**src/rtl/midi_pkg.sv**
```systemverilog
// Shared MIDI transmitter types: FSM states, status-byte range limits and byte-count decode.
package midi_pkg;

  typedef enum logic [1:0] {
    IDLE,
    START,
    DATA,
    STOP
  } tx_state_t;

  localparam logic [7:0] ST_CHANNEL    = 8'h80;
  localparam logic [7:0] ST_TWO_BYTE   = 8'hC0;
  localparam logic [7:0] ST_PITCH_BEND = 8'hE0;
  localparam logic [7:0] ST_SYS_COMMON = 8'hF0;
  localparam logic [7:0] ST_REALTIME   = 8'hF8;

  // Bytes on the wire for a status byte; 0 marks a data byte (not a valid status).
  function automatic logic [1:0] byte_count(input logic [7:0] status);
    if (!status[7])                                           return 2'd0;
    else if (status >= ST_REALTIME)                           return 2'd1;
    else if (status >= ST_TWO_BYTE && status < ST_PITCH_BEND) return 2'd2;
    else                                                      return 2'd3;
  endfunction

endpackage

```
**src/rtl/midi_baud_tick.sv**
```systemverilog
// Bit-time counter: tick marks the last clock of each MIDI bit; restart realigns to bit start.
module midi_baud_tick #(
  parameter int CLKS_PER_BIT = 1600
) (
  input  logic clock,
  input  logic clr,
  input  logic restart,
  output logic tick
);

  localparam int CW = $clog2(CLKS_PER_BIT);
  localparam logic [CW-1:0] LAST = CW'(CLKS_PER_BIT - 1);

  logic [CW-1:0] cnt;

  // NOTE: sequential state uses non-blocking assignments so every flop samples pre-edge values.
  always_ff @(posedge clock) begin
    if (clr || restart) cnt <= '0;
    else if (cnt == LAST) cnt <= '0;
    else                  cnt <= cnt + 1'b1;
  end

  assign tick = (cnt == LAST);

endmodule

```
**src/rtl/midi_transmitter.sv**
```systemverilog
// MIDI 8N1 serial transmitter for {status, data1, data2} messages.
// Optional running-status compression: define MIDI_TX_RUNNING_STATUS_EN.
module midi_transmitter
  import midi_pkg::*;
#(
  parameter int CLKS_PER_BIT = 1600
) (
  input  logic        clock,
  input  logic        clr,
  input  logic [23:0] msg_bytes,
  input  logic        msg_valid,
  output logic        msg_ready,
  output logic        midi_out,
  output logic        busy,
  output logic        done
);

  tx_state_t   state;
  logic [23:0] msg_q;
  logic [7:0]  shreg;
  logic [2:0]  bit_idx;
  logic [1:0]  byte_idx;
  logic [1:0]  last_idx;
  logic        discard_done;
  logic        tick;
  logic        accept;
  logic        last_cycle;
  logic [7:0]  cur_byte;
  logic [7:0]  status;
  logic [1:0]  count;
  logic [1:0]  first_idx;

  midi_baud_tick #(.CLKS_PER_BIT(CLKS_PER_BIT)) u_baud (
    .clock   (clock),
    .clr     (clr),
    .restart (accept),
    .tick    (tick)
  );

  assign status     = msg_bytes[23:16];
  assign count      = byte_count(status);
  assign last_cycle = (state == STOP) && tick && (byte_idx == last_idx);
  assign msg_ready  = (state == IDLE) || last_cycle;
  assign accept     = msg_valid && msg_ready;
  assign done       = last_cycle || discard_done;
  assign busy       = (state != IDLE);

  always_comb begin
    case (byte_idx)
      2'd0:    cur_byte = msg_q[23:16];
      2'd1:    cur_byte = msg_q[15:8];
      default: cur_byte = msg_q[7:0];
    endcase
  end

`ifdef MIDI_TX_RUNNING_STATUS_EN
  logic [7:0] run_status;
  logic       is_channel;
  logic       is_common;

  assign is_channel = (status >= ST_CHANNEL) && (status < ST_SYS_COMMON);
  assign is_common  = (status >= ST_SYS_COMMON) && (status < ST_REALTIME);
  assign first_idx  = (is_channel && status == run_status) ? 2'd1 : 2'd0;

  always_ff @(posedge clock) begin
    if (clr)                  run_status <= '0;
    else if (accept && is_channel) run_status <= status;
    else if (accept && is_common)  run_status <= '0;
  end
`else
  assign first_idx = 2'd0;
`endif

  // NOTE: reset here is synchronous, so clr is just the highest-priority branch of the edge logic.
  always_ff @(posedge clock) begin
    discard_done <= 1'b0;
    if (clr) begin
      state    <= IDLE;
      midi_out <= 1'b1;
      msg_q    <= '0;
      shreg    <= '0;
      bit_idx  <= '0;
      byte_idx <= '0;
      last_idx <= '0;
    end else if (accept) begin
      if (count == 2'd0) begin
        state        <= IDLE;
        midi_out     <= 1'b1;
        discard_done <= 1'b1;
      end else begin
        state    <= START;
        midi_out <= 1'b0;
        msg_q    <= msg_bytes;
        byte_idx <= first_idx;
        last_idx <= count - 2'd1;
      end
    end else if (tick) begin
      case (state)
        START: begin
          state    <= DATA;
          midi_out <= cur_byte[0];
          shreg    <= cur_byte >> 1;
          bit_idx  <= '0;
        end
        DATA: begin
          if (bit_idx == 3'd7) begin
            state    <= STOP;
            midi_out <= 1'b1;
          end else begin
            bit_idx  <= bit_idx + 1'b1;
            midi_out <= shreg[0];
            shreg    <= shreg >> 1;
          end
        end
        STOP: begin
          // Final stop bit with no new message falls back to idle; otherwise next byte starts immediately.
          if (byte_idx == last_idx) begin
            state    <= IDLE;
            midi_out <= 1'b1;
          end else begin
            byte_idx <= byte_idx + 1'b1;
            state    <= START;
            midi_out <= 1'b0;
          end
        end
        default: begin
          state    <= IDLE;
          midi_out <= 1'b1;
        end
      endcase
    end
  end

endmodule

```
**config.mk**
```make
export PLATFORM = asap7
export DESIGN_NAME = midi_transmitter
export DESIGN_NICKNAME = d
export VERILOG_FILES = /design/src/rtl/midi_pkg.sv /design/src/rtl/midi_baud_tick.sv /design/src/rtl/midi_transmitter.sv
export SDC_FILE = /design/constraint.sdc
export NUM_CORES = 1
export LEC_CHECK = 0
export ABC_CLOCK_PERIOD_IN_PS = 410
export BUFFER_PORTS_ARGS = -buffer_cell BUFx2_ASAP7_75t_R
export CORE_MARGIN = 2
export CORE_UTILIZATION = 45
export CORNER = TC
export CTS_CLUSTER_SIZE = 10
export DETAILED_ROUTE_END_ITERATION = 8
export HOLD_SLACK_MARGIN = 6.0
export PLACE_DENSITY_LB_ADDON = 0.1
export SETUP_SLACK_MARGIN = 15.0
export SYNTH_ARGS = -nofsm -noshare
export SYNTH_HDL_FRONTEND = slang
export SYNTH_SLANG_ARGS = --single-unit
```
**constraint.sdc**
```tcl
# times in ps, capacitances in fF
create_clock -name clock -period 410 [get_ports clock]
set_input_delay 82 -clock clock [delete_from_list [all_inputs] [get_ports clock]]
set_output_delay 82 -clock clock [all_outputs]
set_load 5 [all_outputs]
```
**asap7_excerpts/config.mk**
```make
# Excerpt of asap7/config.mk
# A value set with ?= is a default, which the design's own settings replace.
export DONT_USE_CELLS          = *x1p*_ASAP7* *xp*_ASAP7*
export DONT_USE_CELLS          += SDF* ICG*
export IO_PLACER_H             ?= M4
export IO_PLACER_V             ?= M5
export MIN_ROUTING_LAYER       ?= M2
export MIN_CLK_ROUTING_LAYER   ?= M4
export MAX_ROUTING_LAYER       ?= M7
```
**asap7_excerpts/tech.lef**
```lef
# Excerpt of asap7/lef/asap7_tech_1x_201209.lef
LAYER M2
  TYPE ROUTING ;
  DIRECTION HORIZONTAL ;
  WIDTH 0.018 ;
  PITCH 0.045 0.036 ;
END M2
LAYER M3
  TYPE ROUTING ;
  DIRECTION VERTICAL ;
  PITCH 0.036 ;
  WIDTH 0.018 ;
END M3
LAYER M4
  TYPE ROUTING ;
  DIRECTION HORIZONTAL ;
  PITCH 0.048 ;
  WIDTH 0.024 ;
END M4
LAYER M5
  TYPE ROUTING ;
  DIRECTION VERTICAL ;
  PITCH 0.048 ;
  WIDTH 0.024 ;
END M5
LAYER M6
  TYPE ROUTING ;
  DIRECTION HORIZONTAL ;
  PITCH 0.064 ;
  WIDTH 0.032 ;
END M6
LAYER M7
  TYPE ROUTING ;
  DIRECTION VERTICAL ;
  PITCH 0.064 ;
  WIDTH 0.032 ;
  TYPE ROUTING ;
  DIRECTION VERTICAL ;
END M7
# Excerpt of asap7/lef/asap7sc7p5t_28_R_1x_220121a.lef
SITE asap7sc7p5t
  CLASS CORE ;
  SIZE 0.054 BY 0.270 ;
END asap7sc7p5t
```
**asap7_excerpts/setRC.tcl**
```tcl
# Excerpt of asap7/setRC.tcl
# Resistance in kohm and capacitance in fF, per um of wire. Final timing uses extracted values instead.
set_layer_rc -layer M2 -resistance 4.62311E-02 -capacitance 1.84542E-01
set_layer_rc -layer M3 -resistance 3.63251E-02 -capacitance 1.53955E-01
set_layer_rc -layer M4 -resistance 2.03083E-02 -capacitance 1.89434E-01
set_layer_rc -layer M5 -resistance 1.93005E-02 -capacitance 1.71593E-01
set_layer_rc -layer M6 -resistance 1.18619E-02 -capacitance 1.76146E-01
set_layer_rc -layer M7 -resistance 1.25311E-02 -capacitance 1.47030E-01
set_wire_rc -signal -resistance 3.23151E-02 -capacitance 1.73323E-01
set_wire_rc -clock -resistance 5.13971E-02 -capacitance 1.44549E-01
```
**asap7_excerpts/cells.lib**
```liberty
/* Excerpt of the cell library that the flow read, with its values unchanged. It holds, for a
   selection of cell families, the type with the most instances after synthesis (run 1). It also
   covers part of the worst setup path after layout (run 1). Delay tables are given for some arcs of
   that path. The other tables are samples, cut to their first index points. All files have the
   units and conditions of the first. Other cells, attributes and tables are omitted. */
/* asap7/lib/NLDM/asap7sc7p5t_INVBUF_RVT_TT_nldm_220122.lib.gz */
library (asap7sc7p5t_INVBUF_RVT_TT_nldm_211120) {
  delay_model : table_lookup;
  capacitive_load_unit (1,ff);
  leakage_power_unit : "1pW";
  time_unit : "1ps";
  voltage_unit : "1V";
  nom_temperature : 25;
  nom_voltage : 0.7;
  operating_conditions (PVT_0P7V_25C) {
    process : 1;
    temperature : 25;
    voltage : 0.7;
  }
  lu_table_template (delay_template_7x7_x1) {
    variable_1 : input_net_transition;
    variable_2 : total_output_net_capacitance;
  }
  cell (BUFx3_ASAP7_75t_R) {
    area : 0.08748;
    pin (Y) {
      direction : output;
      function : "A";
      timing () {
        related_pin : "A";
        timing_sense : positive_unate;
        timing_type : combinational;
        cell_rise (delay_template_7x7_x1) {
          index_1 ("5, 10, 20, 40, 80, 160, 320");
          index_2 ("1.44, 2.88, 5.76, 11.52, 23.04, 46.08, 92.16");
          values ( \
            "15.3359, 17.743, 21.9643, 29.8402, 45.2127, 75.7325, 136.685", \
            "17.108, 19.5031, 23.7218, 31.6066, 46.9681, 77.5072, 138.462", \
            "20.3993, 22.7706, 26.961, 34.7612, 50.1283, 80.6707, 141.619", \
            "25.6271, 28.069, 32.3295, 40.228, 55.5787, 85.9752, 146.954", \
            "32.6833, 35.2581, 39.5581, 47.4627, 62.842, 93.3083, 154.336", \
            "41.9449, 44.8229, 49.3642, 57.2867, 72.6131, 103.187, 164.469", \
            "53.6869, 56.99, 62.0785, 70.2437, 85.4655, 115.86, 176.886" \
          );
        }
      }
    }
    pin (A) {
      direction : input;
      capacitance : 0.62959;
    }
  }
  cell (INVx1_ASAP7_75t_R) {
    area : 0.04374;
    leakage_power () {
      value : 51.1588;
    }
    pin (Y) {
      direction : output;
      function : "!A";
    }
    pin (A) {
      direction : input;
      capacitance : 0.619928;
    }
  }
}
/* asap7/lib/NLDM/asap7sc7p5t_OA_RVT_TT_nldm_211120.lib.gz */
library (asap7sc7p5t_OA_RVT_TT_nldm_211120) {
  cell (OA211x2_ASAP7_75t_R) {
    area : 0.11664;
    leakage_power () {
      value : 158.446;
    }
    pin (Y) {
      direction : output;
      function : "(A1 * B * C) + (A2 * B * C)";
    }
    pin (A1) {
      direction : input;
      capacitance : 0.488092;
    }
    pin (A2) {
      direction : input;
      capacitance : 0.516908;
    }
    pin (B) {
      direction : input;
      capacitance : 0.393812;
    }
    pin (C) {
      direction : input;
      capacitance : 0.404454;
    }
  }
}
/* asap7/lib/NLDM/asap7sc7p5t_SEQ_RVT_TT_nldm_220123.lib */
library (asap7sc7p5t_SEQ_RVT_TT_nldm_220123) {
  power_lut_template (passive_power_template_7x1) {
    variable_1 : input_transition_time;
  }
  cell (DFFHQNx1_ASAP7_75t_R) {
    area : 0.2916;
    leakage_power () {
      value : 229.737;
    }
    pin (QN) {
      direction : output;
      function : "IQN";
    }
    pin (CLK) {
      direction : input;
      capacitance : 0.474736;
      internal_power () {
        when : "(!D * !QN)";
        fall_power (passive_power_template_7x1) {
          index_1 ("5, 10, 20");
          values ( \
            "0.573837, 0.570405, 0.564506" \
          );
        }
      }
    }
    pin (D) {
      direction : input;
      capacitance : 0.558822;
    }
    ff (IQN,IQNN) {
      clocked_on : "CLK";
      next_state : "!D";
    }
  }
}
/* asap7/lib/NLDM/asap7sc7p5t_SIMPLE_RVT_TT_nldm_211120.lib.gz */
library (asap7sc7p5t_SIMPLE_RVT_TT_nldm_211120) {
  lu_table_template (delay_template_7x7_x1) {
    variable_1 : input_net_transition;
    variable_2 : total_output_net_capacitance;
  }
  power_lut_template (power_template_7x7_x1) {
    variable_1 : input_transition_time;
    variable_2 : total_output_net_capacitance;
  }
  cell (AND3x1_ASAP7_75t_R) {
    area : 0.08748;
    leakage_power () {
      value : 100.76;
    }
    pin (Y) {
      direction : output;
      function : "(A * B * C)";
    }
    pin (A) {
      direction : input;
      capacitance : 0.589755;
    }
    pin (B) {
      direction : input;
      capacitance : 0.553015;
    }
    pin (C) {
      direction : input;
      capacitance : 0.55229;
    }
  }
  cell (NAND2x1_ASAP7_75t_R) {
    area : 0.08748;
    leakage_power () {
      value : 91.2355;
    }
    pin (Y) {
      direction : output;
      function : "(!A) + (!B)";
      internal_power () {
        related_pin : "B";
        rise_power (power_template_7x7_x1) {
          index_1 ("5, 10");
          index_2 ("0.72, 1.44, 2.88");
          values ( \
            "0.193895, 0.201608, 0.207855", \
            "0.186267, 0.19231, 0.1993" \
          );
        }
      }
    }
    pin (A) {
      direction : input;
      capacitance : 0.990183;
    }
    pin (B) {
      direction : input;
      capacitance : 0.990331;
    }
  }
  cell (OR4x1_ASAP7_75t_R) {
    area : 0.10206;
    pin (Y) {
      direction : output;
      function : "(A) + (B) + (C) + (D)";
      timing () {
        related_pin : "B";
        timing_sense : positive_unate;
        timing_type : combinational;
        cell_fall (delay_template_7x7_x1) {
          index_1 ("5, 10, 20, 40, 80, 160, 320");
          index_2 ("0.72, 1.44, 2.88, 5.76, 11.52, 23.04, 46.08");
          values ( \
            "34.338, 38.4063, 45.0185, 56.0514, 75.7499, 113.464, 188.187", \
            "35.3552, 39.434, 46.0291, 57.0658, 76.7878, 114.492, 189.221", \
            "37.5363, 41.6042, 48.1986, 59.2439, 78.9521, 116.69, 191.4", \
            "42.1769, 46.2311, 52.866, 63.899, 83.5631, 121.275, 196.013", \
            "49.3899, 53.6617, 60.4896, 71.8317, 91.7006, 129.451, 204.191", \
            "60.6361, 65.0833, 72.185, 83.6649, 103.801, 142.077, 216.887", \
            "78.3083, 83.2131, 90.7215, 102.581, 122.955, 161.18, 236.412" \
          );
        }
      }
    }
    pin (A) {
      direction : input;
      capacitance : 0.596175;
    }
    pin (B) {
      direction : input;
      capacitance : 0.551855;
    }
    pin (C) {
      direction : input;
      capacitance : 0.547777;
    }
    pin (D) {
      direction : input;
      capacitance : 0.567232;
    }
  }
}
```
# Word-level counts from Yosys, hierarchy flattened
# Index checks and enable logic that the tools add are counted.
[classes] add_sub_neg=4 order_cmp=3 eq_ne=11 muxes=25 bitwise=2 reduce_logical=20
[ops] cell="$pmux 8 s2" count=2
[ops] cell="$mux 2" count=10
[ops] cell="$ge 8x8->1 const B" count=2
[ops] cell="$add 11x1->11 const B" count=1
[ops] cell="$eq 11x11->1 const B" count=1
[ops] cell="$lt 8x8->1 const B" count=1
[ops] cell="$mux 1" count=8
[ops] cell="$mux 8" count=1
[ops] cell="$reduce_and 4->1" count=2
[ops] cell="$reduce_bool 2->1" count=4
[ops] cell="$logic_not 2->1" count=3
[ops] cell="$pmux 2 s3" count=1
[ops] cell="$pmux 3 s2" count=1
[ops] cell="$eq 2x1->1 const B" count=2
[ops] cell="$eq 2x2->1 const B" count=2
[ops] cell="$logic_and 1x1->1" count=4
[ops] cell="$ne 2x2->1 const B" count=2
[ops] cell="$reduce_and 2->1" count=2
[ops] cell="$reduce_or 2->1" count=2
[ops] cell="$add 3x1->3 const B" count=1
[ops] cell="$eq 3x3->1 const B" count=1
[ops] cell="$logic_or 1x1->1" count=3
[ops] cell="$mux 3" count=1
[ops] cell="$ne 3x2->1 const B" count=1
[ops] cell="other kinds (6)" count=7
[word_totals] reg_bits=54 inputBits=27 output_inout_bits=4 wordCells=74

# Depth between registers and ports, before layout
# Gate-level depths: netlist (run 1).
[depth] depth_word=8 depth_mapped=8 ltp_nobuf=5

# By module
# Synthesis (run 1) repeated with hierarchy kept, for this count alone.
[hier_totals] hier_cells=319 area_unflattened_um2=43.463
[by_module_without_submodules] mod="midi_transmitter" n_inst=1 cells_each=272 area_each_um2=36.800 seq_area_each_um2=12.247
[by_module_without_submodules] mod="midi_baud_tick" n_inst=1 cells_each=47 area_each_um2=6.663 seq_area_each_um2=3.208

# Worst setup path after synthesis (run 1)
# OpenSTA, ideal clock, no wires.
[synth_path] kind="reg2out" from="register u_baud.cnt[0]" to="output done" arrival_ps=276.2 t_required_ps=328.0 setup_slack_ps=51.8 path_stages_with_launch=6 n_path_buf=1 cell_sequence="DFFHQNx1 OR5x1 OR4x1 BUFx6f OR4x1 NAND2x1"
[synth_between] elab_chain_len=4
[synth_rtl] item="start, declared" line_no="midi_baud_tick.sv:14" rtl="logic [CW-1:0] cnt;"
[synth_rtl] item="start signal, assigned" line_no="midi_baud_tick.sv:20" rtl="else cnt <= cnt + 1'b1;"
[synth_rtl] item="$eq 11x11->1" line_no="midi_baud_tick.sv:23" rtl="assign tick = (cnt == LAST);"
[synth_rtl] item="$logic_and 1x1->1 (2 in a row)" line_no="midi_transmitter.sv:42" rtl="assign last_cycle = (state == STOP) && tick && (byte_idx == last_idx);"
[synth_rtl] item="$logic_or 1x1->1" line_no="midi_transmitter.sv:45" rtl="assign done = last_cycle || discard_done;"
[synth_rtl] item="end, declared" line_no="midi_transmitter.sv:15" rtl="output logic done"
# Every way passes these cells.

# Worst setup path after layout (run 1)
[layout_path] from="register u_baud.cnt[4]" to="output msg_ready"
[layout_between] elab_chain_len=4
[layout_rtl] item="$eq 11x11->1" line_no="midi_baud_tick.sv:23"
[layout_rtl] item="$logic_and 1x1->1 (2 in a row)" line_no="midi_transmitter.sv:42"
[layout_rtl] item="$logic_or 1x1->1" line_no="midi_transmitter.sv:43" rtl="assign msg_ready = (state == IDLE) || last_cycle;"
[layout_rtl] item="end, declared" line_no="midi_transmitter.sv:12" rtl="output logic msg_ready,"
# Every way passes these cells.

# The excerpt's cells in the synthesized netlist (run 1)
[synth_cell_usage] lib_cell="NAND2x1" count=60 area_um2=5.249
[synth_cell_usage] lib_cell="DFFHQNx1" count=53 area_um2=15.455
[synth_cell_usage] lib_cell="OA211x2" count=33 area_um2=3.849
[synth_cell_usage] lib_cell="INVx1" count=23 area_um2=1.006
[synth_cell_usage] lib_cell="AND3x1" count=18 area_um2=1.575
[synth_cell_usage] lib_cell="OR4x1" count=4 area_um2=0.408
[synth_cell_usage] lib_cell="BUFx3" count=3 area_um2=0.262
[synth_cell_usage] lib_cell="other types (22)" count=103 area_um2=10.804
[synth_cell_usage] lib_cell="all cells" count=297 area_um2=38.608

# Slew, load and delay along the final worst setup path (run 1)
# Loads are pin plus wire capacitance. Wire resistance can move a delay away from a plain table lookup.
[layout_path_start] kind="reg2out" launch_clk_at_ps=59.5
[layout_path_arcs] lib_cell="DFFHQNx1" pins="CLK -> QN" edge_in_out="rise -> fall" input_wire_delay_ps=0.0 input_transition_ps=48.0 load_fF=1.56 arc_delay_ps=63.4 out_arrival_ps=123.0
[layout_path_arcs] lib_cell="OR5x1" pins="C -> Y" edge_in_out="fall -> fall" input_wire_delay_ps=0.2 input_transition_ps=26.0 load_fF=1.46 arc_delay_ps=51.9 out_arrival_ps=175.1
[layout_path_arcs] lib_cell="OR4x1" pins="B -> Y" edge_in_out="fall -> fall" input_wire_delay_ps=0.2 input_transition_ps=21.8 load_fF=1.80 arc_delay_ps=43.6 out_arrival_ps=218.8
[layout_path_arcs] lib_cell="OR4x1" pins="D -> Y" edge_in_out="fall -> fall" input_wire_delay_ps=0.2 input_transition_ps=22.2 load_fF=2.17 arc_delay_ps=47.2 out_arrival_ps=266.3
[layout_path_arcs] lib_cell="NAND2x1" pins="B -> Y" edge_in_out="fall -> rise" input_wire_delay_ps=0.2 input_transition_ps=26.0 load_fF=0.70 arc_delay_ps=14.6 out_arrival_ps=281.0
[layout_path_arcs] lib_cell="BUFx3" pins="A -> Y" edge_in_out="rise -> rise" input_wire_delay_ps=0.1 input_transition_ps=20.7 load_fF=5.20 arc_delay_ps=26.0 out_arrival_ps=307.1
[layout_path_end] arrival_ps=307.7 t_required_ps=328.0 setup_slack_ps=20.3

==> metrics.md, run 1 <==
| Metric | Value |
|---|---|
| Status | complete, no violations |
| Adder-Cell Fraction of Synth Area | 0% |
| Pin count of the biggest net entering global routing | 38 |
| Design area | 42.7 µm² |
| Worst skew pair latency | 60 ps |
| Final Hold Viols | 0 |
| Largest family of logic cells by synthesized area | simple AND/OR/NAND/NOR gates |
| Compound-Gate Fraction of Synth Area | roughly 19% |
| Hold Path Origin | clr |
| Clk root buf | BUFx2 |
| Final period utilization | between 90% and 100% |
| Synth warn | 1 |
| Max cap viols | 0 |
| Critical Path RT | 328 ps |
| N_diodes | 0 |
| DR vias | between 2000 and 3000 |
| Post-Place Setup Slack | between 50 and 60 ps |
| Simple-gate share of the synthesized area | roughly 30% |
| Vias in the first global route | ~2300 |
| Final setup violation count | 0 |
| Core area | just over 80 µm² |
| CTS tree | built |
| Crit path max fanout | 2 |
| Syn avg cell area | 0.130 µm² |
| Site Rows | 33 |
| # clock sinks | 53 |
| Area delta synth->final | 10.5% |
| Synthesized Nets | 324 |
| Area leader, netlist | DFFHQNx1 |
| Die H | roughly 13 µm |
| Top cell type's share of synthesized area | between 40% and 50% |
| Drt pass-1 iters | 4 |
| Placer Congestion | approximately 0.54 |
| Crit. Startpoint | u_baud.cnt[4]$_SDFF_PP0_ |
| XOR/XNOR share of the synthesized area | under 10% |
| I/O Buffers | 30 |
| M3 wire len | slightly below 300 µm |
| Worst-Margin Slew | around 91 ps |
| Register area share after synthesis | 40.0% |
| Fin crit period | 390 ps |
| CTS H-Tree Depth | 2 |
| CTS clk-pin slew, worst paths | slightly below 50 ps |
| Setup TNS | 0 ps |
| Pleak | roughly 38 nW |
| Final routed DRC violation total | 0 |
| Worst min path class | primary input to flop |
| Wire length per cell | approximately 1.7 µm |
| M2 wire length | 310 µm |
| Max-slew violations | 0 |
| Layout cell share with drive strength beyond 1 | between 30% and 40% |
| WP buf/inv | 1 |
| Syn Std Cell Area | 38.6 µm² |
| RSZ-0062 raised after global routing | true |
| Fin nets | between 300 and 400 |
| GR Overflow Total | 0 |
| Maximum vdd drop | between 1500 and 2000 µV |
| # fillers | 459 |
| Die width | 13.3 µm |
| Crit Reg-Reg Startpoint | u_baud.cnt[4]$_SDFF_PP0_ |
| Library cells used by synthesis | 29 |
| CTS max path bufs | 2 |
| Post-DP Area | 41.2 µm² |
| Most frequent CP cell | OR4x1 |
| Final worst slack | about 20 ps |
| Die area | 176 µm² |
| Routed Antenna Nets | 0 |
| Sequential Area | 15.5 µm² |
| Achievable Freq | roughly 2600 MHz |
| Worst setup EP type | primary output |
| HPWL after DPL | between 400 and 500 µm |
| First-pass GRT wire length | about 1.1 mm |
| Post-DR vias/cell | ~6.4 |
| WP data arrival | 308 ps |
| Io pins | 31 |
| Mapped Cells | about 300 |
| Hold Buf Count CTS | 0 |
| FF+latch count, synth | 53 |
| WL M4 | roughly 42 µm |
| Power Density | ~6400 nW/µm² |
| Multi-input combinational cell area | 19.9 µm² |
| CTS buffer count | 5 |
| Crit Path Category | flop to primary output |
| All-Layer GR Usage | roughly 4.7% |
| Most area-consuming cells after synthesis | DFFHQNx1 40%, NAND2x1 14%, OA211x2 10% |
| Crit path cell chain | OR5x1, OR4x1, OR4x1, NAND2x1, BUFx3 |
| Clk_skew | between 7 and 8 ps |
| Startpoint class of the critical path | flop |
| Slowest library cell on the worst path | DFFHQNx1 |
| First-iteration detailed-routing DRC count | slightly above 60 |
| WL final | 674 µm |
| CP max stage delay | between 60 and 70 ps |
| Largest delay contributor family on the critical path | simple AND/OR/NAND/NOR gates |
| Initial core utilization | between 40% and 50% |
| Slew HR | ~72% |
-- cell usage in the layout (no fill, tap or decap) --
cell type  instances
AND2x2             8
AND3x1            18
AND4x1             2
AO21x1            11
AO21x2             1
AO221x1            1
AO22x1             1
AO32x1             2
AOI21x1            3
BUFx2             34
BUFx3             18
BUFx4f             1
BUFx6f             1
DFFHQNx1          53
INVx1             23
INVx3              1
NAND2x1           60
NAND3x1            1
NOR2x1            10
NOR3x1             1
OA211x2           33
OA21x2             5
OA22x2             2
OAI21x1            5
OR2x2              6
OR3x1             13
OR4x1              4
OR5x1              4
XNOR2x2            4
XOR2x2             4
-- synth_stat cells --
master	n
NOR3x1	1
NAND3x1	1
NAND2x1	60
INVx1	23
BUFx6f	3
AND3x1	18
OR3x1	13
AO22x1	1
OR2x2	6
OA21x2	5
NOR2x1	10
AO221x1	1
AO21x2	1
OA22x2	2
BUFx12f	2
XOR2x2	4
AO21x1	11
OR4x1	4
AOI21x1	3
XNOR2x2	4
OR5x1	4
OA211x2	33
OAI21x1	5
AND2x2	8
DFFHQNx1	53
AND4x1	2
BUFx2	14
AO32x1	2
BUFx3	3
-- path summary, 6_finish.rpt --
check                           slack [ps]  depth (start not counted)                      to
worst min-delay path                    41                          2  msg_q[23]$_SDFFE_PP0P_
worst max register to register          71                          7  msg_q[11]$_SDFFE_PP0P_
worst min register to register          52                          1  msg_q[23]$_SDFFE_PP0P_
worst max-delay path                    20                          5               msg_ready
-- cells by family after synthesis --
| kind of cell | after synthesis |
|---|---|
| and+or+nand+nor | 127 |
| AOI/OAI and AO/OA | 64 |
| DFF | 53 |
| buffers and inverters | 45 |
| xor gates and xnor gates | 8 |
-- final cells by class --
cell class | instances | area share (%)
inverter | 23 | 2.36
sequential | 53 | 36.2
tap | 66 | 4.51
timing repair buffer | 47 | 8.81
multi-input combinational | 199 | 46.6
clock inverter | 1 | 0.171
clock buffer | 7 | 1.30
-- worst reg2reg max path, delay by kind of cell, from the launching register on --
kind / cells / stage delay, ps
AO/OA/AOI/OAI: 2 / 79
buffers and inverters: 2 / 70
flip-flops: 1 / 63
AND/OR/NAND/NOR: 3 / 114
-- routing by layer --
layer / vias to the layer above / global-route usage [%] / share of wire (%)
M1: 1072 / - / -
M2: 1353 / 11.8 / 46
M3: 84 / 8.16 / 44
M4: 23 / 1.83 / 6.2
M5: 0 / 1.46 / 3.4
M6: 0 / 0 / 0
M7: - / 0 / 0
-- flip-flops by register name (all words and copies together) (netlist names) --
signal and flops:
midi_out 1, bit_idx 3, shreg 7, u_baud.cnt 11
discard_done 1, msg_q 24, last_idx 2, byte_idx 2
state 2
-- repair_timing --
action / 4_1_cts / 5_1_grt
setup buffers: 5 / 4
cloned: 0 / 0
gates resized for setup: 2 / 0
pin swaps: 2 / 3
endpoints found under the setup margin: 2 / 2
-- stage by stage --
stage	util [%]	hold WS, ps	instances	power [mW]
after floorplan	-	51.0	297	0.206
after global placement	50.4	52.5	379	0.212
after detailed placement	50.4	53.2	379	0.212
after CTS	51.7	40.0	392	0.275
after global routing	52.2	38.5	396	0.283
final	52.2	40.8	396	0.274
-- report_power, final --
| group | switching [mW] | internal (mW) | leakage (nW) | total (mW) |
|---|---|---|---|---|
| combinational | 0.0190 | 0.0226 | 25.2 | 0.0417 |
| sequential | 0.00510 | 0.159 | 11.8 | 0.164 |
| clock | 0.0476 | 0.0204 | 0.622 | 0.0680 |
(Power assumes the default switching activity.)
==> inputs of run 2 (changes only) <==
--- a/config.mk
+++ b/config.mk
@@ -15,3 +15,3 @@
 export HOLD_SLACK_MARGIN = 6.0
-export PLACE_DENSITY_LB_ADDON = 0.1
+export PLACE_DENSITY = 0.65
 export SETUP_SLACK_MARGIN = 15.0
--- a/constraint.sdc
+++ b/constraint.sdc
@@ -4,2 +4,2 @@
 set_output_delay 82 -clock clock [all_outputs]
-set_load 5 [all_outputs]
+set_load 2 [all_outputs]
==> run 2 against run 1 <==
Wire length down 2.7%. Maximum frequency decreased by 1.1%. Hold slack got worse by 0.082 ps. Register-to-register slack got worse by 11 ps. Highest routed layer unchanged. First-iteration DRC count up 15%. Critical path depth unchanged. Design area is 0.48% higher. Critical path type unchanged. Sequential share of layout area down 0.17 points. Power rose by 7.7%.
==> metrics.md, run 2 (synthesis gave the netlist of run 1 again) <==
| Metric | Value |
|---|---|
| Area delta synth->final | 11.1% |
| Max reg flops | 24 |
| Final routed DRC violation total | 0 |
| Top flop regs | msg_q x24, u_baud.cnt x11, shreg x7 |
| Crit path cell chain | OR5x1, OR4x1, OR4x1, NAND2x1, BUFx3 |
| Core area | between 80 and 90 µm² |
| Reg with most FFs | msg_q |
| Setup TNS | 0 ps |
| Fin crit period | between 300 and 400 ps |
| CTS H-Tree Depth | 2 |
| WP buf/inv | 1 |
| Crit path capture | msg_ready |
| Achievable Freq | ~2500 MHz |
| Placer Congestion | 0.535 |
| Status | complete, no violations |
| Final worst slack | around 16 ps |
| Worst skew pair latency | slightly below 60 ps |
| Layout Cells excl Fill | 394 |
| Max-slew violations | 0 |
| CTS tree | built |
| Worst min path class | primary input to flop |
| HPWL after DPL | 462 µm |
| Power Density | between 6000 and 7000 nW/µm² |
| Pleak | around 38 nW |
| # clock sinks | 53 |
| Crit Reg-Reg Startpoint | u_baud.cnt[0]$_SDFF_PP0_ |
| CTS buffer count | 5 |
| Die width | roughly 13 µm |
| Site Rows | 33 |
| Pin count of the biggest net entering global routing | 38 |
| Die area | ~180 µm² |
| Final setup violation count | 0 |
| Fin nets | about 350 |
| WP data arrival | 312 ps |
| Vias in the first global route | roughly 2400 |
| Final period utilization | 96.1% |
| M2 wire length | 272 µm |
| WL M4 | roughly 47 µm |
| Clk root buf | BUFx2 |
| Die H | about 13 µm |
| Clk_skew | ~6.0 ps |
| Post-Place Setup Slack | 54.9 ps |
| Design area | around 43 µm² |
| GR Overflow Total | 0 |
| I/O Buffers | 30 |
| CP max stage delay | 62 ps |
| CTS clk-pin slew, worst paths | roughly 46 ps |
| DR vias | between 2000 and 3000 |
| WHS | around 41 ps |
| Crit Path Category | flop to primary output |
| First-iteration detailed-routing DRC count | 71 |
| Wire length per cell | approximately 1.7 µm |
| Final core utilization | between 50% and 60% |
| Worst-Margin Slew | just under 90 ps |
| Startpoint class of the critical path | flop |
| Total Power | roughly 0.3 mW |
| Path depth of the worst reg2reg path | 7 |
| Most frequent CP cell | OR4x1 |
| Critical Path RT | about 330 ps |
| Initial core utilization | a little under half |
| Max cap viols | 0 |
| # fillers | 443 |
| RR Endpoint | last_idx[0]$_SDFFE_PP0P_ |
| Maximum vdd drop | approximately 2100 µV |
| Layout cell share with drive strength beyond 1 | between 30% and 40% |
| Io pins | 31 |
| Reg2Reg Setup Slack | about 60 ps |
| M3 wire len | between 300 and 400 µm |
| Critical path depth in cells | 5 |
| Post-DR vias/cell | 6.45 |
| CTS max path bufs | 2 |
| Hold Buf Count CTS | 0 |
| Crit path max fanout | 5 |
| All-Layer GR Usage | 4.54% |
| Slowest library cell on the worst path | DFFHQNx1 |
| Post-DP Area | a little over 40 µm² |
| Routed Antenna Nets | 0 |
| Worst setup EP type | primary output |
| Crit. Startpoint | u_baud.cnt[0]$_SDFF_PP0_ |
| N_diodes | 0 |
| Drt pass-1 iters | 4 |
| First-pass GRT wire length | 1.09 mm |
| WL final | around 660 µm |
| Most frequent cells in the layout | 60 x NAND2x1, 53 x DFFHQNx1, 35 x BUFx2, 33 x OA211x2, 23 x INVx1 |
| RSZ-0062 raised after global routing | true |
| Placed insts | 378 |
| Slew HR | between 70% and 80% |
| Final Hold Viols | 0 |
| Commonest non-fill, non-tap cell in the layout | NAND2x1 |
| Largest delay contributor family on the critical path | simple AND/OR/NAND/NOR gates |
-- run 2: cell count changes in the layout (fill, tap and decap cells not counted), sizes merged --
cell | before | now
INV | 24 | 23
BUF | 54 | 53
-- run 2: worst min path at each step --
stage                                start                  endpoint  slack (ps)  depth (start not counted)
floorplan           msg_q[23]$_SDFFE_PP0P_    msg_q[23]$_SDFFE_PP0P_          51                          1
global placement    msg_q[23]$_SDFFE_PP0P_    msg_q[23]$_SDFFE_PP0P_          54                          1
detailed placement  msg_q[23]$_SDFFE_PP0P_    msg_q[23]$_SDFFE_PP0P_          54                          1
CTS                                    clr  last_idx[0]$_SDFFE_PP0P_          39                          2
global route                           clr     shreg[6]$_SDFFE_PP0P_          38                          2
finish                       msg_bytes[23]   discard_done$_SDFF_PP0_          41                          3
-- run 2: final cells by class --
class / count / area (µm²) / share of cell area [%]
sequential: 53 / 15.5 / 36.0
inverter: 23 / 1.01 / 2.35
tap: 66 / 1.92 / 4.49
timing repair buffer: 45 / 3.65 / 8.50
clock buffer: 8 / 0.948 / 2.21
multi-input combinational: 199 / 19.9 / 46.4
-- run 2: tightest hold or removal path: stages --
cell and delay (ps):
BUFx2 17, OR3x1 16, INVx1 6
-- run 2: what timing repair did --
item / 4_1_cts / 5_1_grt
gates resized for setup: 2 / 0
endpoints found under the setup margin: 2 / 2
pin swaps: 3 / 3
setup buffers: 5 / 3
-- run 2: metal layers --
metal  vias up  part of all wire, %  global-route usage (%)
M4          23                  7.2                    1.92
M5           0                  3.8                    1.50
M2        1367                   41                    10.2
M1        1068                    -                       -
M7           -                    0                       0
M6           0                    0                       0
M3          84                   47                    8.54
-- run 2: report_power, final --
| group | internal, mW | leakage, nW | switching (mW) |
|---|---|---|---|
| clock | 0.0414 | 1.19 | 0.0483 |
| combinational | 0.0227 | 24.9 | 0.0181 |
| sequential | 0.159 | 11.8 | 0.00513 |
| total | 0.223 | 37.9 | 0.0716 |
==> inputs of run 3 (changes only) <==
- CORE_MARGIN: 2 -> 1
==> run 3 against run 2 <==
Wire length is 3.4% lower. Global-route usage is 1.8 points higher. Combinational power is 1% lower.
==> metrics.md, run 3 (synthesis gave the netlist of run 1 again) <==
| Metric | Value |
|---|---|
| M2 GRT Util | between 10% and 20% |
| Worst skew pair latency | 59 ps |
| Worst-Margin Slew | a little under 90 ps |
| Die area | 127 µm² |
| Slew HR | slightly above 70% |
| Clk_skew | ~6.7 ps |
| Path depth of the worst reg2reg path | 8 |
| GR Overflow Total | 0 |
| Reg2Reg Setup Slack | 51 ps |
| Hold Path Origin | clr |
| Pin count of the biggest net entering global routing | 38 |
| Total Power | 0.272 mW |
| First-iteration detailed-routing DRC count | 75 |
| Initial core utilization | between 40% and 50% |
| CTS H-Tree Depth | 2 |
| # clock sinks | 53 |
| Maximum vdd drop | about 1900 µV |
| Post-DR vias/cell | roughly 6.6 |
| Wire length per cell | between 1.5 and 2 µm |
| Reg with most FFs | msg_q |
| Setup TNS | 0 ps |
| Final period utilization | between 90% and 100% |
| Startpoint class of the critical path | flop |
| CTS max path bufs | 2 |
| Layout cell share with drive strength beyond 1 | 35.2% |
| Fin nets | between 300 and 400 |
| Most frequent cells in the layout | 60 x NAND2x1, 53 x DFFHQNx1, 35 x BUFx2, 33 x OA211x2, 23 x INVx1 |
| Power Density | about 6400 nW/µm² |
| CTS tree | built |
| Io pins | 31 |
| RR Endpoint | msg_q[13]$_SDFFE_PP0P_ |
| Max reg flops | 24 |
| All-Layer GR Usage | 6.37% |
| Site Rows | 34 |
| Vias in the first global route | around 2400 |
| Core area | 84.8 µm² |
| Drt pass-1 iters | 3 |
| WL M4 | 35 µm |
| Commonest non-fill, non-tap cell in the layout | NAND2x1 |
| Clk root buf | BUFx2 |
| Crit path max fanout | 3 |
| Max cap viols | 0 |
| Crit Reg-Reg Startpoint | u_baud.cnt[2]$_SDFF_PP0_ |
| Area delta synth->final | 10.1% |
| Status | complete, no violations |
| DR vias | 2625 |
| I/O Buffers | 30 |
| Critical Path RT | approximately 330 ps |
| CTS buffer count | 5 |
| CTS clk-pin slew, worst paths | ~50 ps |
| WP data arrival | approximately 300 ps |
| M3 wire len | 307 µm |
| First-pass GRT wire length | approximately 1.1 mm |
| Achievable Freq | around 2600 MHz |
| Final setup violation count | 0 |
| HPWL after DPL | between 400 and 500 µm |
| Max-slew violations | 0 |
| GRT busiest layer | M2 |
| WL final | 634 µm |
| Die width | between 10 and 15 µm |
| Worst setup EP type | primary output |
| Final routed DRC violation total | 0 |
| Hold path endpoint | msg_q[23]$_SDFFE_PP0P_ |
| N_diodes | 0 |
| Pleak | roughly 37 nW |
| Final Hold Viols | 0 |
| M4 Resource Use GR | 2.03% |
| Top flop regs | msg_q x24, u_baud.cnt x11, shreg x7 |
| Placer Congestion | approximately 0.53 |
| Worst min path class | primary input to flop |
| RSZ-0062 raised after global routing | true |
| Fin crit period | between 300 and 400 ps |
| Crit Path Category | flop to primary output |
| Die H | approximately 11 µm |
| M3 Track Usage GR | about an eighth |
| Hold Path Stages | 2 |
| M2 wire length | 266 µm |
| Hold Buf Count CTS | 0 |
| Routed Antenna Nets | 0 |
==> run 3: area by class of cell <==
cell class              count  area, µm²
repair buffers             44       3.54
multi-input cells         199       19.9
inverters                  23       1.01
fillers                   464       42.3
clock inverters             2      0.175
well taps                  68       1.98
flip-flops and latches     53       15.5
clock buffers               6      0.437
==> run 3: how the worst max path moves through the flow <==
stage	startpoint	to	slack (ps)	cells after the start
floorplan	u_baud.cnt[0]$_SDFF_PP0_	done	64	5
global placement	u_baud.cnt[0]$_SDFF_PP0_	msg_q[1]$_SDFFE_PP0P_	59	6
detailed placement	u_baud.cnt[0]$_SDFF_PP0_	msg_q[9]$_SDFFE_PP0P_	52	6
CTS	u_baud.cnt[4]$_SDFF_PP0_	msg_ready	18	5
global route	u_baud.cnt[2]$_SDFF_PP0_	msg_ready	14	5
finish	u_baud.cnt[2]$_SDFF_PP0_	msg_ready	25	5
==> run 3: metal layers <==
| metal | up-vias | part of all wire (%) |
|---|---|---|
| M7 | - | 0 |
| M6 | 0 | 0 |
| M5 | 0 | 3.8 |
| M4 | 24 | 5.5 |
| M3 | 109 | 48 |
| M2 | 1426 | 42 |
| M1 | 1066 | - |
==> run 3: metrics by stage <==
stage	setup slack (ps)	instances	instance area [µm²]	util [%]	hold WS [ps]
after floorplan	64.0	297	38.6	-	51.0
after global placement	59.2	380	41.3	48.7	54.7
after detailed placement	52.3	380	41.3	48.7	54.8
after CTS	17.7	393	42.3	49.9	38.1
after global routing	13.6	395	42.5	50.1	35.2
final	25.1	395	42.5	50.1	39.4
==> run 3: timing repair <==
item | CTS | global route
gates resized for setup | 0 | 1
setup endpoints to repair | 2 | 2
cloned | 0 | 0
setup buffers | 5 | 2
pin swaps | 2 | 3
==> run 3: worst max-delay path, stage by stage (launching register included) <==
cell and delay, ps:
DFFHQNx1 70, OR5x1 47, OR4x1 43, OR4x1 47, NAND2x1 15, BUFx3 22
==> run 3: power breakdown <==
| part | switching [mW] | internal, mW | total (mW) |
|---|---|---|---|
| Clock | 0.0501 | 0.0177 | 0.0678 |
| Sequential | 0.00511 | 0.159 | 0.164 |
| Combinational | 0.0181 | 0.0223 | 0.0404 |
